===== src/rtl/lifegame_pkg.sv =====
// Shared types and constants for the Life neighbourhood window.
// Also holds the helper that assembles the 3x3 window and applies the dead-cell padding.
package lifegame_pkg;

   localparam int NB_NW = 8;
   localparam int NB_N  = 7;
   localparam int NB_NE = 6;
   localparam int NB_W  = 5;
   localparam int NB_C  = 4;
   localparam int NB_E  = 3;
   localparam int NB_SW = 2;
   localparam int NB_S  = 1;
   localparam int NB_SE = 0;

   typedef logic [8:0] neibor_t;

   typedef enum logic [1:0] {
      IDLE,
      RUN,
      FLUSH
   } win_state_e;

   // Column vectors are {top, middle, bottom}; pad flags force out-of-grid neighbours dead.
   function automatic neibor_t pack_window(
      input logic [2:0] left_col,
      input logic [2:0] mid_col,
      input logic [2:0] right_col,
      input logic       pad_top,
      input logic       pad_bot,
      input logic       pad_left,
      input logic       pad_right
   );
      neibor_t n;
      n         = '0;
      n[NB_NW]  = left_col[2];
      n[NB_N]   = mid_col[2];
      n[NB_NE]  = right_col[2];
      n[NB_W]   = left_col[1];
      n[NB_C]   = mid_col[1];
      n[NB_E]   = right_col[1];
      n[NB_SW]  = left_col[0];
      n[NB_S]   = mid_col[0];
      n[NB_SE]  = right_col[0];
      if (pad_top) begin
         n[NB_NW] = 1'b0;
         n[NB_N]  = 1'b0;
         n[NB_NE] = 1'b0;
      end
      if (pad_bot) begin
         n[NB_SW] = 1'b0;
         n[NB_S]  = 1'b0;
         n[NB_SE] = 1'b0;
      end
      if (pad_left) begin
         n[NB_NW] = 1'b0;
         n[NB_W]  = 1'b0;
         n[NB_SW] = 1'b0;
      end
      if (pad_right) begin
         n[NB_NE] = 1'b0;
         n[NB_E]  = 1'b0;
         n[NB_SE] = 1'b0;
      end
      return n;
   endfunction

endpackage


===== src/rtl/lifegame_linebuf.sv =====
// One grid row of cell bits; combinational read of the old value, write on the clock edge.
// Zero latency read, no backpressure: the owner decides when a column is written.
module lifegame_linebuf #(
   parameter int DEPTH = 8,
   parameter int AW    = $clog2(DEPTH)
) (
   input  logic          clk,
   input  logic          rst,
   input  logic [AW-1:0] addr,
   input  logic          wr_en,
   input  logic          wr_data,
   output logic          rd_data
);

   logic [DEPTH-1:0] mem;

   assign rd_data = mem[addr];

   always_ff @(posedge clk or negedge rst) begin
      if (!rst) begin
         mem <= '0;
      end else if (wr_en) begin
         mem[addr] <= wr_data;
      end
   end

endmodule


===== src/rtl/lifegame_window.sv =====
// Raster cell stream in, 3x3 neighbourhood out; centre k appears one cycle after input k+GRID_W+1 is accepted.
// in_ready drops only while the tail of the frame is flushed (GRID_W+1 cycles); otherwise every beat is taken.
module lifegame_window
   import lifegame_pkg::*;
#(
   parameter int GRID_W = 8,
   parameter int GRID_H = 8
) (
   input  logic                        clk,
   input  logic                        rst,
   input  logic                        in_sof,
   input  logic                        in_valid,
   input  logic                        in_data,
   output logic                        in_ready,
   output neibor_t                     neibor,
   output logic                        cal_enable,
   output logic [$clog2(GRID_H)-1:0]   out_row,
   output logic [$clog2(GRID_W)-1:0]   out_col,
   output logic                        out_eof
);

   localparam int RW = $clog2(GRID_H);
   localparam int CW = $clog2(GRID_W);
   localparam logic [RW-1:0] ROW_LAST = RW'(GRID_H - 1);
   localparam logic [CW-1:0] COL_LAST = CW'(GRID_W - 1);

   win_state_e state, state_nxt;

   logic          accept, start, step, emit, primed, din;
   logic          last_in, last_c;
   logic [RW-1:0] in_row, c_row;
   logic [CW-1:0] in_col, c_col, lb_addr;
   logic          lb1_rd, lb2_rd;
   logic [2:0]    col_vec, prev1, prev2;

   assign last_in = (in_row == ROW_LAST) && (in_col == COL_LAST);
   assign last_c  = (c_row == ROW_LAST) && (c_col == COL_LAST);
   // Centre index exists once at least GRID_W+1 cells precede the current beat.
   assign primed  = (in_row != '0) && !((in_row == RW'(1)) && (in_col == '0));
   assign col_vec = {lb2_rd, lb1_rd, din};

   always_ff @(posedge clk or negedge rst) begin
      if (!rst) begin
         state <= IDLE;
      end else begin
         state <= state_nxt;
      end
   end

   always_comb begin
      state_nxt = state;
      case (state)
         IDLE:    if (start) state_nxt = RUN;
         RUN: begin
            if (start) begin
               state_nxt = RUN;
            end else if (accept && last_in) begin
               state_nxt = FLUSH;
            end
         end
         FLUSH:   if (last_c) state_nxt = IDLE;
         default: state_nxt = IDLE;
      endcase
   end

   always_comb begin
      in_ready = (state != FLUSH);
      accept   = in_valid && in_ready;
      start    = accept && in_sof;
      step     = start || (state == FLUSH) || ((state == RUN) && accept);
      emit     = (state == FLUSH) || ((state == RUN) && accept && !in_sof && primed);
      din      = (state == FLUSH) ? 1'b0 : in_data;
      lb_addr  = start ? '0 : in_col;
   end

   lifegame_linebuf #(.DEPTH(GRID_W), .AW(CW)) u_lb1 (
      .clk     (clk),
      .rst     (rst),
      .addr    (lb_addr),
      .wr_en   (step),
      .wr_data (din),
      .rd_data (lb1_rd)
   );

   lifegame_linebuf #(.DEPTH(GRID_W), .AW(CW)) u_lb2 (
      .clk     (clk),
      .rst     (rst),
      .addr    (lb_addr),
      .wr_en   (step),
      .wr_data (lb1_rd),
      .rd_data (lb2_rd)
   );

   // Input position of the next beat; the row stops at the last row so FLUSH never overflows it.
   always_ff @(posedge clk or negedge rst) begin
      if (!rst) begin
         in_row <= '0;
         in_col <= '0;
      end else if (start) begin
         in_row <= '0;
         in_col <= CW'(1);
      end else if (step) begin
         if (in_col == COL_LAST) begin
            in_col <= '0;
            if ((state == RUN) && (in_row != ROW_LAST)) begin
               in_row <= in_row + RW'(1);
            end
         end else begin
            in_col <= in_col + CW'(1);
         end
      end
   end

   always_ff @(posedge clk or negedge rst) begin
      if (!rst) begin
         c_row <= '0;
         c_col <= '0;
      end else if (start) begin
         c_row <= '0;
         c_col <= '0;
      end else if (emit) begin
         if (c_col == COL_LAST) begin
            c_col <= '0;
            c_row <= (c_row == ROW_LAST) ? '0 : c_row + RW'(1);
         end else begin
            c_col <= c_col + CW'(1);
         end
      end
   end

   always_ff @(posedge clk or negedge rst) begin
      if (!rst) begin
         prev1 <= '0;
         prev2 <= '0;
      end else if (step) begin
         prev2 <= prev1;
         prev1 <= col_vec;
      end
   end

   // Stale window columns at a row wrap are exactly the ones masked by left/right padding.
   always_ff @(posedge clk or negedge rst) begin
      if (!rst) begin
         neibor     <= '0;
         cal_enable <= 1'b0;
         out_row    <= '0;
         out_col    <= '0;
         out_eof    <= 1'b0;
      end else begin
         cal_enable <= emit;
         out_eof    <= emit && last_c;
         if (emit) begin
            neibor  <= pack_window(prev2, prev1, col_vec,
                                   c_row == '0, c_row == ROW_LAST,
                                   c_col == '0, c_col == COL_LAST);
            out_row <= c_row;
            out_col <= c_col;
         end
      end
   end

endmodule


===== config.mk =====
export PLATFORM = ihp-sg13g2
export DESIGN_NAME = lifegame_window
export DESIGN_NICKNAME = d
export VERILOG_FILES = /design/src/rtl/lifegame_pkg.sv /design/src/rtl/lifegame_linebuf.sv /design/src/rtl/lifegame_window.sv
export SDC_FILE = /design/constraint.sdc
export NUM_CORES = 1
export LEC_CHECK = 0
export CAP_MARGIN = 5
export CORE_MARGIN = 35
export CORE_UTILIZATION = 45
export CTS_CLUSTER_SIZE = 7
export DETAILED_ROUTE_END_ITERATION = 6
export DONT_BUFFER_PORTS = 1
export HOLD_SLACK_MARGIN = 0.12
export SYNTH_ARGS = -nofsm -noshare
export SYNTH_HDL_FRONTEND = slang
export SYNTH_SLANG_ARGS = --single-unit

===== constraint.sdc =====
create_clock -name clk -period 1.55 [get_ports clk]
set_input_delay 0.465 -clock clk [delete_from_list [all_inputs] [get_ports clk]]
set_output_delay 0.465 -clock clk [all_outputs]
set_load 0.005 [all_outputs]

==> results of run 1 <==
-- where the power goes --
group          total, uW  switching, uW  internal [uW]
Combinational        514            213            302
Clock                499            279            220
Sequential          2550            177           2370
Total               3560            669           2890
-- cells by family after synthesis --
group,Yosys count
xor+xnor,3
buf+inv,25
compound gates,41
flops,53
mux,34
simple gates,76
-- worst min-delay path: stages (launching register included) --
cell	delay, ps
dfrbpq_1	180
nand3_1	40
o21ai_1	40
-- area by class of cell --
cell class	count	area, um^2
fill	530	4730
sequential	53	2600
multi-input combinational	154	1760
clock buffer	9	131
timing repair buffer	14	107
inverter	17	98.0
clock inverter	3	16.3
-- worst max-delay path by stage --
stage,slack (ps),to,cells after the start,startpoint
after floorplan,220,c_row[1]$_DFFE_PN0P_,6,in_valid
after global placement,180,u_lb2.mem[2]$_DFFE_PN0P_,5,in_valid
after detailed placement,170,u_lb1.mem[6]$_DFFE_PN0P_,5,in_valid
after CTS,130,in_ready,3,state[1]$_DFFE_PN0P_
after global routing,60,in_ready,3,state[1]$_DFFE_PN0P_
final,140,in_ready,3,state[1]$_DFFE_PN0P_
-- stage by stage --
| step | instance area, um^2 | power, uW | setup slack (ps) |
|---|---|---|---|
| 6_report | 4710 | 3560 | 139 |
| 2_1_floorplan | 4530 | 2950 | 224 |
| 5_1_grt | 4710 | 3720 | 60.8 |
| 3_5_place_dp | 4560 | 3110 | 169 |
| 3_3_place_gp | 4560 | 3100 | 183 |
| 4_1_cts | 4710 | 3600 | 126 |
-- layout by cell type, fill, tap and decap left out, drive strengths merged --
| cell | count |
|---|---|
| a21o | 4 |
| a21oi | 12 |
| a221oi | 1 |
| a22oi | 5 |
| and2 | 8 |
| and3 | 2 |
| buf | 23 |
| dfrbpq | 53 |
| inv | 20 |
| mux2 | 34 |
| nand2 | 20 |
| nand2b | 2 |
| nand3 | 11 |
| nand3b | 3 |
| nand4 | 3 |
| nor2 | 13 |
| nor2b | 4 |
| nor3 | 5 |
| nor4 | 2 |
| o21ai | 19 |
| or3 | 2 |
| or4 | 1 |
| xnor2 | 1 |
| xor2 | 2 |
-- routing by layer --
layer / share of wire [%] / global-route usage (%) / wire [um] / up-vias
Metal5: 0 / 0 / 0 / -
Metal4: 0.66 / 0 / 46 / 0
Metal3: 51 / 6.13 / 3580 / 13
Metal2: 48 / 7.27 / 3350 / 767
Metal1: - / - / - / 881
==> flow_summary.yaml, run 1 <==
global_route:
  antenna_found_initial: 0
  grt_pass1_vias: 1757
  grt_pass1_wl_mm: 10.9
  grt_max_degree: 54
  grt_usage_pct: 3.33
  grt-ovfl-total: 0
worst_setup_path:
  r2r_slack_ps: 330
  r2r-end: "u_lb1.mem[0]$_DFFE_PN0P_"
  path_cells: "nor2b_2 -> inv_1 -> buf_1"
  crit_family: "buffers and inverters"
  reg2reg_from: "state[1]$_DFFE_PN0P_"
  start_kind: "flip-flop"
  cp_slowest_stage_delay_ps: 220
  end_kind: "output port"
  critPathArrivalTime_ps: 950
  required_ps: 1080
  crit_fanout: 8
  cpMaxStageDelayCell: "dfrbpq_1"
  worst-path-buf-inv: 2
  criticalPathCategory: "reg2out"
  reg2reg_depth: 6
sta:
  worst_pin_slew_ps: 367
  max_slew_margin_pct: 85.4
  setup_viol: 0
  slew_violations: 0
  tns_ps: 0
  rsz0062_at_grt: "false"
  fmax_ghz: 0.709
  fin_crit_sh_pct: 91.0
  period_needed_ps: 1410
  drv_fanout: 0
  hold_viol: 0
  skew_ps: 8.18
  whs_ps: 294
route:
  via_per_inst: 6.64
  first_iter_violations: 113
  drcViolationCount: 0
  drt_wl_total_mm: 6.98
  dr.pass1.iters: 4
  ant_nets: 0
  via_count: 1661
  wl_per_cell_um: 27.9
cells_and_area:
  layoutNonFillerInstCount: 250
  final_nets: 254
  final_util_pct: 49.9
  area_growth_pct: 4.01
  antennaDiodeCount: 0
  largest_reg_flops: 9
  top_register: "neibor"
  top_regs: "neibor: 9 flops, u_lb1.mem: 8 flops, u_lb2.mem: 8 flops"
  drive_above_1_share_pct: 6.80
worst_hold_path:
  hold_end: "neibor[5]$_DFFE_PN0P_"
  whs_path_depth: 2
  hold_path.class: "reg2reg"
  hp-start: "prev2[1]$_DFFE_PN0P_"
logic_synthesis:
  syn_inst: 232
  synthDistinctLibCells: 31
  postSynthNetCount: 237
  synth_seq_cells: 53
  synthTopCellsByArea: "dfrbpq_1, mux2_1, o21ai_1, nand2_1, a21oi_1"
  yosysWarningCount: 1
  synth_area_mm2: 0.00453
  synth_xor_area_share_pct: 0.962
  synthSimpleGateAreaFrac_pct: 15.3
  avgSynthCellArea_um2: 19.5
  netlist_top_cells_count: "dfrbpq_1, mux2_1, nand2_1, o21ai_1, inv_1"
  ys_seq_area_share_pct: 57.4
  synthMostInstantiatedCell: "dfrbpq_1"
  yosys.area.top_type: "dfrbpq_1"
  synth_ff_type: "dfrbpq_1"
  synthMuxAreaShare_pct: 13.6
  synth_comb_area_leader: "simple AND/OR/NAND/NOR gates"
  synth_compound_area_share_pct: 8.98
  netlist.area_leader.share_pct: 57.4
die:
  core-area_mm2: 0.00943
  rows: 25
  dieArea_mm2: 0.0290
  start_util_pct: 48.0
  die_y_um: 170
  fp.dieW_um: 170
  pin_count: 23
  nWellTaps: 0
clock_tree:
  htreeDepth: 3
  cts_resized: 0
  numCtsBuffers: 9
  clk-insertion-delay-late_ps: 230
  ctsHoldBuffers: 0
  cts.sinks: 53
  clockBufferDepth: 2
  cts_setup_buffers: 0
  cts_tree: "built"
  clkTransAtPathRegs_ps: 50
  cts_root_buf: "buf_4"
placement:
  dp_hpwl_mm: 5.06
  gp_congestion: 0.495
  io_buffers: 0
  place_inst: 238
power:
  irDropWorstVdd_mv: 5.31
  leakage_uw: 0.317
  power_density_mw_per_mm2: 757
status:
  outcome: "finished clean"
flow_run:
  drv_cap: 0
Power figures use the tool's default switching activity.
==> run 2: changes to the inputs <==
--- a/config.mk
+++ b/config.mk
@@ -5,7 +5,7 @@
 export SDC_FILE = /design/constraint.sdc
 export NUM_CORES = 1
 export LEC_CHECK = 0
-export CAP_MARGIN = 5
+export CAP_MARGIN = 20
 export CORE_MARGIN = 35
 export CORE_UTILIZATION = 45
 export CTS_CLUSTER_SIZE = 7
==> constraint.sdc (replaced) <==
create_clock -name clk -period 1.8 [get_ports clk]
set_input_delay 0.54 -clock clk [delete_from_list [all_inputs] [get_ports clk]]
set_output_delay 0.54 -clock clk [all_outputs]
set_load 0.005 [all_outputs]
==> run 2 against run 1 <==
Effect of this change:
- die area unchanged
- first-iteration DRC count fell by 19%
- global-route usage down 0.058 points
- largest cell class unchanged
- highest routed layer unchanged
==> flow_summary.yaml, run 2 (synthesis gave the netlist of run 1 again) <==
worst_hold_path:
  whs_path_depth: 2
  hp-start: "prev2[2]$_DFFE_PN0P_"
  hold_path.class: "reg2reg"
  hold_end: "neibor[8]$_DFFE_PN0P_"
global_route:
  grt_usage_pct: 3.27
  grt_max_degree: 54
  grt-ovfl-total: 0
  grt.metal2_usage_pct: 7.27
  grt_pass1_wl_mm: 10.6
  grt_pass1_vias: 1699
  top_usage_layer: "Metal2"
  antenna_found_initial: 0
  use_metal4_pct: 0
  metal3_usage_pct: 5.92
cells_and_area:
  layout_common_cells: "dfrbpq_1, mux2_1, nand2_1, inv_1, o21ai_1"
  final_nets: 252
  largest_reg_flops: 9
  top_regs: "neibor: 9 flops, u_lb1.mem: 8 flops, u_lb2.mem: 8 flops"
  top_register: "neibor"
  n_fill_cell: 525
  final_common_cell: "dfrbpq_1"
  drive_above_1_share_pct: 6.05
  final_util_pct: 49.7
  antennaDiodeCount: 0
  area_growth_pct: 3.61
sta:
  rsz0062_at_grt: "false"
  whs_ps: 297
  drv_fanout: 0
  period_needed_ps: 1350
  fin_crit_sh_pct: 74.8
  fin_ws_ps: 454
  worst_pin_slew_ps: 339
  max_slew_margin_pct: 86.5
  slew_violations: 0
  fmax_ghz: 0.743
  skew_ps: 5.75
  hold_viol: 0
  tns_ps: 0
  setup_viol: 0
worst_setup_path:
  critPathArrivalTime_ps: 810
  start_kind: "flip-flop"
  criticalPathCategory: "reg2out"
  r2r-end: "prev1[1]$_DFFE_PN0P_"
  reg2reg_depth: 7
  r2r_slack_ps: 490
  required_ps: 1260
  end_kind: "output port"
  crit_fanout: 6
  reg2reg_from: "state[1]$_DFFE_PN0P_"
route:
  via_per_inst: 6.54
  drcViolationCount: 0
  via_count: 1622
  dr.pass1.iters: 4
  first_iter_violations: 91
  ant_nets: 0
  drt_wl_total_mm: 6.71
  wl_per_cell_um: 27.1
power:
  totalPowerFinal_uw: 3060
  power_density_mw_per_mm2: 652
  leakage_uw: 0.319
  irDropWorstVdd_mv: 5.77
die:
  pin_count: 23
  dieArea_mm2: 0.0290
  start_util_pct: 48.0
  rows: 25
  die_y_um: 170
  nWellTaps: 0
  core-area_mm2: 0.00943
  fp.dieW_um: 170
placement:
  gp_congestion: 0.494
  dp_hpwl_mm: 4.90
  pre_cts_ws_ps: 329
  io_buffers: 0
clock_tree:
  cts_setup_buffers: 0
  cts.sinks: 53
  ctsHoldBuffers: 0
  clockBufferDepth: 2
  cts_resized: 0
  cts_tree: "built"
  clkTransAtPathRegs_ps: 50
  numCtsBuffers: 9
  htreeDepth: 3
  cts_root_buf: "buf_4"
  clk-insertion-delay-late_ps: 240
status:
  outcome: "finished clean"
flow_run:
  drv_cap: 0
==> run 2: cell count changes in the layout (fill, tap and decap cells not counted) <==
cell and delta:
buf_2 -2
==> run 2: power breakdown <==
group / internal [uW] / switching (uW) / total [uW]
registers: 2040 / 148 / 2190
clock network: 189 / 241 / 431
logic: 258 / 176 / 434
total: 2490 / 565 / 3060
==> run 2: worst max-delay path, stage by stage (launching register included) <==
cell,delay [ps]
dfrbpq_1,230
nor2b_2,190
inv_1,160
==> run 2: worst max path at each step <==
stage | startpoint | endpoint | slack (ps) | depth (start not counted)
floorplan | in_valid | c_row[1]$_DFFE_PN0P_ | 400 | 6
global placement | in_valid | u_lb2.mem[7]$_DFFE_PN0P_ | 370 | 5
detailed placement | in_valid | neibor[2]$_DFFE_PN0P_ | 330 | 7
CTS | state[1]$_DFFE_PN0P_ | in_ready | 430 | 2
global route | state[1]$_DFFE_PN0P_ | u_lb2.mem[7]$_DFFE_PN0P_ | 370 | 6
finish | state[1]$_DFFE_PN0P_ | in_ready | 450 | 2
==> run 2: layer usage <==
layer | routed length [um] | vias to the layer above
Metal5 | 0 | -
Metal4 | 9 | 0
Metal3 | 3360 | 6
Metal2 | 3340 | 735
Metal1 | - | 881
==> run 2: stage by stage <==
stage	instance area, um^2	std cells
global route	4690	248
finish	4690	248
global placement	4540	236
CTS	4690	248
detailed placement	4540	236
floorplan	4530	232
==> run 2: cell type report <==
cell class | instances | area (um^2) | share of cell area [%]
flip-flops and latches | 53 | 2600 | 55.4
multi-input cells | 154 | 1760 | 37.5
clock inverters | 3 | 16.3 | 0.348
repair buffers | 12 | 88.9 | 1.90
clock buffers | 9 | 131 | 2.79
inverters | 17 | 98.0 | 2.09
==> run 3: changes to the inputs <==
--- a/config.mk
+++ b/config.mk
@@ -5,6 +5,7 @@
 export SDC_FILE = /design/constraint.sdc
 export NUM_CORES = 1
 export LEC_CHECK = 0
+export ABC_AREA = 1
 export CAP_MARGIN = 20
 export CORE_MARGIN = 35
 export CORE_UTILIZATION = 45
==> constraint.sdc (replaced) <==
create_clock -name clk -period 1.4 [get_ports clk]
set_input_delay 0.42 -clock clk [delete_from_list [all_inputs] [get_ports clk]]
set_output_delay 0.42 -clock clk [all_outputs]
set_load 0.005 [all_outputs]
==> run 3 against run 2 <==
Effect of this change:
- worst setup slack worse by 350 ps
- combinational power increased to 2.8 times the previous value
- flip-flop and latch count did not move
- utilization grew 0.75 points
- count of clock-buffer cells in the layout is the same
- largest cell class unchanged
- clock power increased by 33%
- highest routed layer unchanged
- critical path type is now reg2reg
- first-iteration DRC count is 19% lower
- power rose by 57%
- design area up 7.1%
- critical path depth grew 10
- non-clock buffer count is 25 higher
- via count grew 22%
==> flow_summary.yaml, run 3 <==
die:
  pin_count: 23
  nWellTaps: 0
  core-area_mm2: 0.00995
  dieArea_mm2: 0.0294
  die_y_um: 171
  rows: 26
  start_util_pct: 46.4
  fp.dieW_um: 171
worst_setup_path:
  reg2reg_depth: 12
  critPathArrivalTime_ps: 1420
  cpMaxStageDelayCell: "dfrbpq_2"
  r2r_slack_ps: 100
  path_cells: "inv_4 -> nand2_2 -> nand3_1 -> buf_2 -> buf_4 -> nand3_1 -> buf_2 -> a21oi_1 -> nor2_1 -> nand2_1 -> nand2_1 -> nand2_1"
  r2r-end: "prev1[2]$_DFFE_PN0P_"
  start_kind: "flip-flop"
  path_common_cell: "nand2_1"
  cp_slowest_stage_delay_ps: 200
  end_kind: "flip-flop"
  crit_fanout: 8
  required_ps: 1520
  criticalPathCategory: "reg2reg"
  reg2reg_from: "state[0]$_DFFE_PN0P_"
logic_synthesis:
  synth_seq_cells: 53
  ys_seq_area_share_pct: 56.2
  postSynthNetCount: 294
  synth_area_mm2: 0.00462
  netlist.area_leader.share_pct: 56.2
  yosysWarningCount: 1
  avgSynthCellArea_um2: 16.0
  synthMostInstantiatedCell: "nand2_1"
  yosys.area.top_type: "dfrbpq_1"
  synthTopCellsByArea: "dfrbpq_1, nand2_1, nor2_1, a21oi_1, o21ai_1"
  syn_inst: 289
  synth_ff_type: "dfrbpq_1"
  synthDistinctLibCells: 25
  netlist_top_cells_count: "nand2_1, dfrbpq_1, nor2_1, inv_1"
power:
  leakage_uw: 0.327
  power_density_mw_per_mm2: 954
  irDropWorstVdd_mv: 7.98
  totalPowerFinal_uw: 4790
sta:
  fin_crit_sh_pct: 92.8
  whs_ps: 282
  max_slew_margin_pct: 89.1
  drv_fanout: 0
  skew_ps: 6.04
  worst_pin_slew_ps: 274
  rsz0062_at_grt: "false"
  setup_viol: 0
  fmax_ghz: 0.769
  period_needed_ps: 1300
  slew_violations: 0
  hold_viol: 0
  fin_ws_ps: 100
route:
  drt_wl_total_mm: 7.59
  ant_nets: 0
  via_per_inst: 6.02
  dr.pass1.iters: 4
  wl_per_cell_um: 23.0
  via_count: 1985
  drcViolationCount: 0
  first_iter_violations: 74
global_route:
  antenna_found_initial: 0
  grt_pass1_wl_mm: 11.8
  grt_max_degree: 54
  grt_pass1_vias: 2007
  grt-ovfl-total: 0
  grt_usage_pct: 3.54
cells_and_area:
  drive_above_1_share_pct: 10.3
  final_nets: 334
  antennaDiodeCount: 0
  final_common_cell: "nand2_1"
  layout_common_cells: "nand2_1, dfrbpq_1, nor2_1, inv_1, buf_1"
  largest_reg_flops: 9
  top_register: "neibor"
  area_growth_pct: 8.64
  post-route-cell-area_mm2: 0.00502
  final_util_pct: 50.4
  top_regs: "neibor: 9 flops, u_lb1.mem: 8 flops, u_lb2.mem: 8 flops"
clock_tree:
  clk-insertion-delay-late_ps: 240
  numCtsBuffers: 9
  htreeDepth: 3
  cts_tree: "built"
  clockBufferDepth: 2
  cts.sinks: 53
  ctsHoldBuffers: 0
  clkTransAtPathRegs_ps: 50
  cts_root_buf: "buf_4"
placement:
  gp_congestion: 0.500
  pre_cts_ws_ps: -74.3
  io_buffers: 0
  place_area_mm2: 0.00483
  dp_hpwl_mm: 5.57
flow_run:
  drv_cap: 0
status:
  outcome: "finished clean"
worst_hold_path:
  hold_path.class: "in2async"
## run 3: metrics by stage
stage	instances	TNS, ps
after detailed placement	317	-712
after floorplan	289	0
after global routing	330	0
after global placement	316	-16.3
after CTS	329	0
final	330	0
## run 3: layout make-up
type / count / area [um^2]
sequential: 53 / 2600
timing repair buffer: 37 / 339
clock buffer: 9 / 131
multi-input combinational: 197 / 1750
clock inverter: 3 / 16.3
fill: 590 / 4930
inverter: 31 / 187
## run 3: logic make-up after synthesis
logic type	synth area share, %
simple gates	24.4
flops	56.2
compound gates	9.93
buf+inv	6.48
mux	2.36
xor+xnor	0.628
## run 3: report_power, final
group,switching (uW),total (uW),internal (uW)
clock,331,575,244
sequential,218,2990,2780
combinational,692,1220,527
total,1240,4790,3550
## run 3: per-layer routing
metal	track usage, %	vias to the layer above	wire length (um)
Metal4	0	0	65
Metal5	0	-	0
Metal3	6.28	18	3630
Metal2	8.04	893	3900
Metal1	-	1074	-
## run 3: worst max-delay path by stage
stage / slack (ps) / from / end
final: 100 / state[0]$_DFFE_PN0P_ / prev1[2]$_DFFE_PN0P_
after CTS: 30 / state[1]$_DFFE_PN0P_ / u_lb2.mem[4]$_DFFE_PN0P_
after detailed placement: -70 / in_sof / u_lb2.mem[1]$_DFFE_PN0P_
after floorplan: 130 / in_valid / neibor[4]$_DFFE_PN0P_
after global placement: -9 / in_sof / prev1[1]$_DFFE_PN0P_
after global routing: 0.09 / state[0]$_DFFE_PN0P_ / u_lb2.mem[4]$_DFFE_PN0P_
## run 3: critical path, delay by kind of cell, from the launching register on
family | cells | cell delay, ps
compound gates | 1 | 80
simple gates | 7 | 530
flops | 1 | 200
buf+inv | 4 | 380
## run 3: what timing repair did
| action | CTS | global route |
|---|---|---|
| setup buffers | 0 | 1 |
| gates resized for setup | 1 | 8 |
| endpoints found under the setup margin | 3 | 20 |
| pin swaps | 1 | 3 |
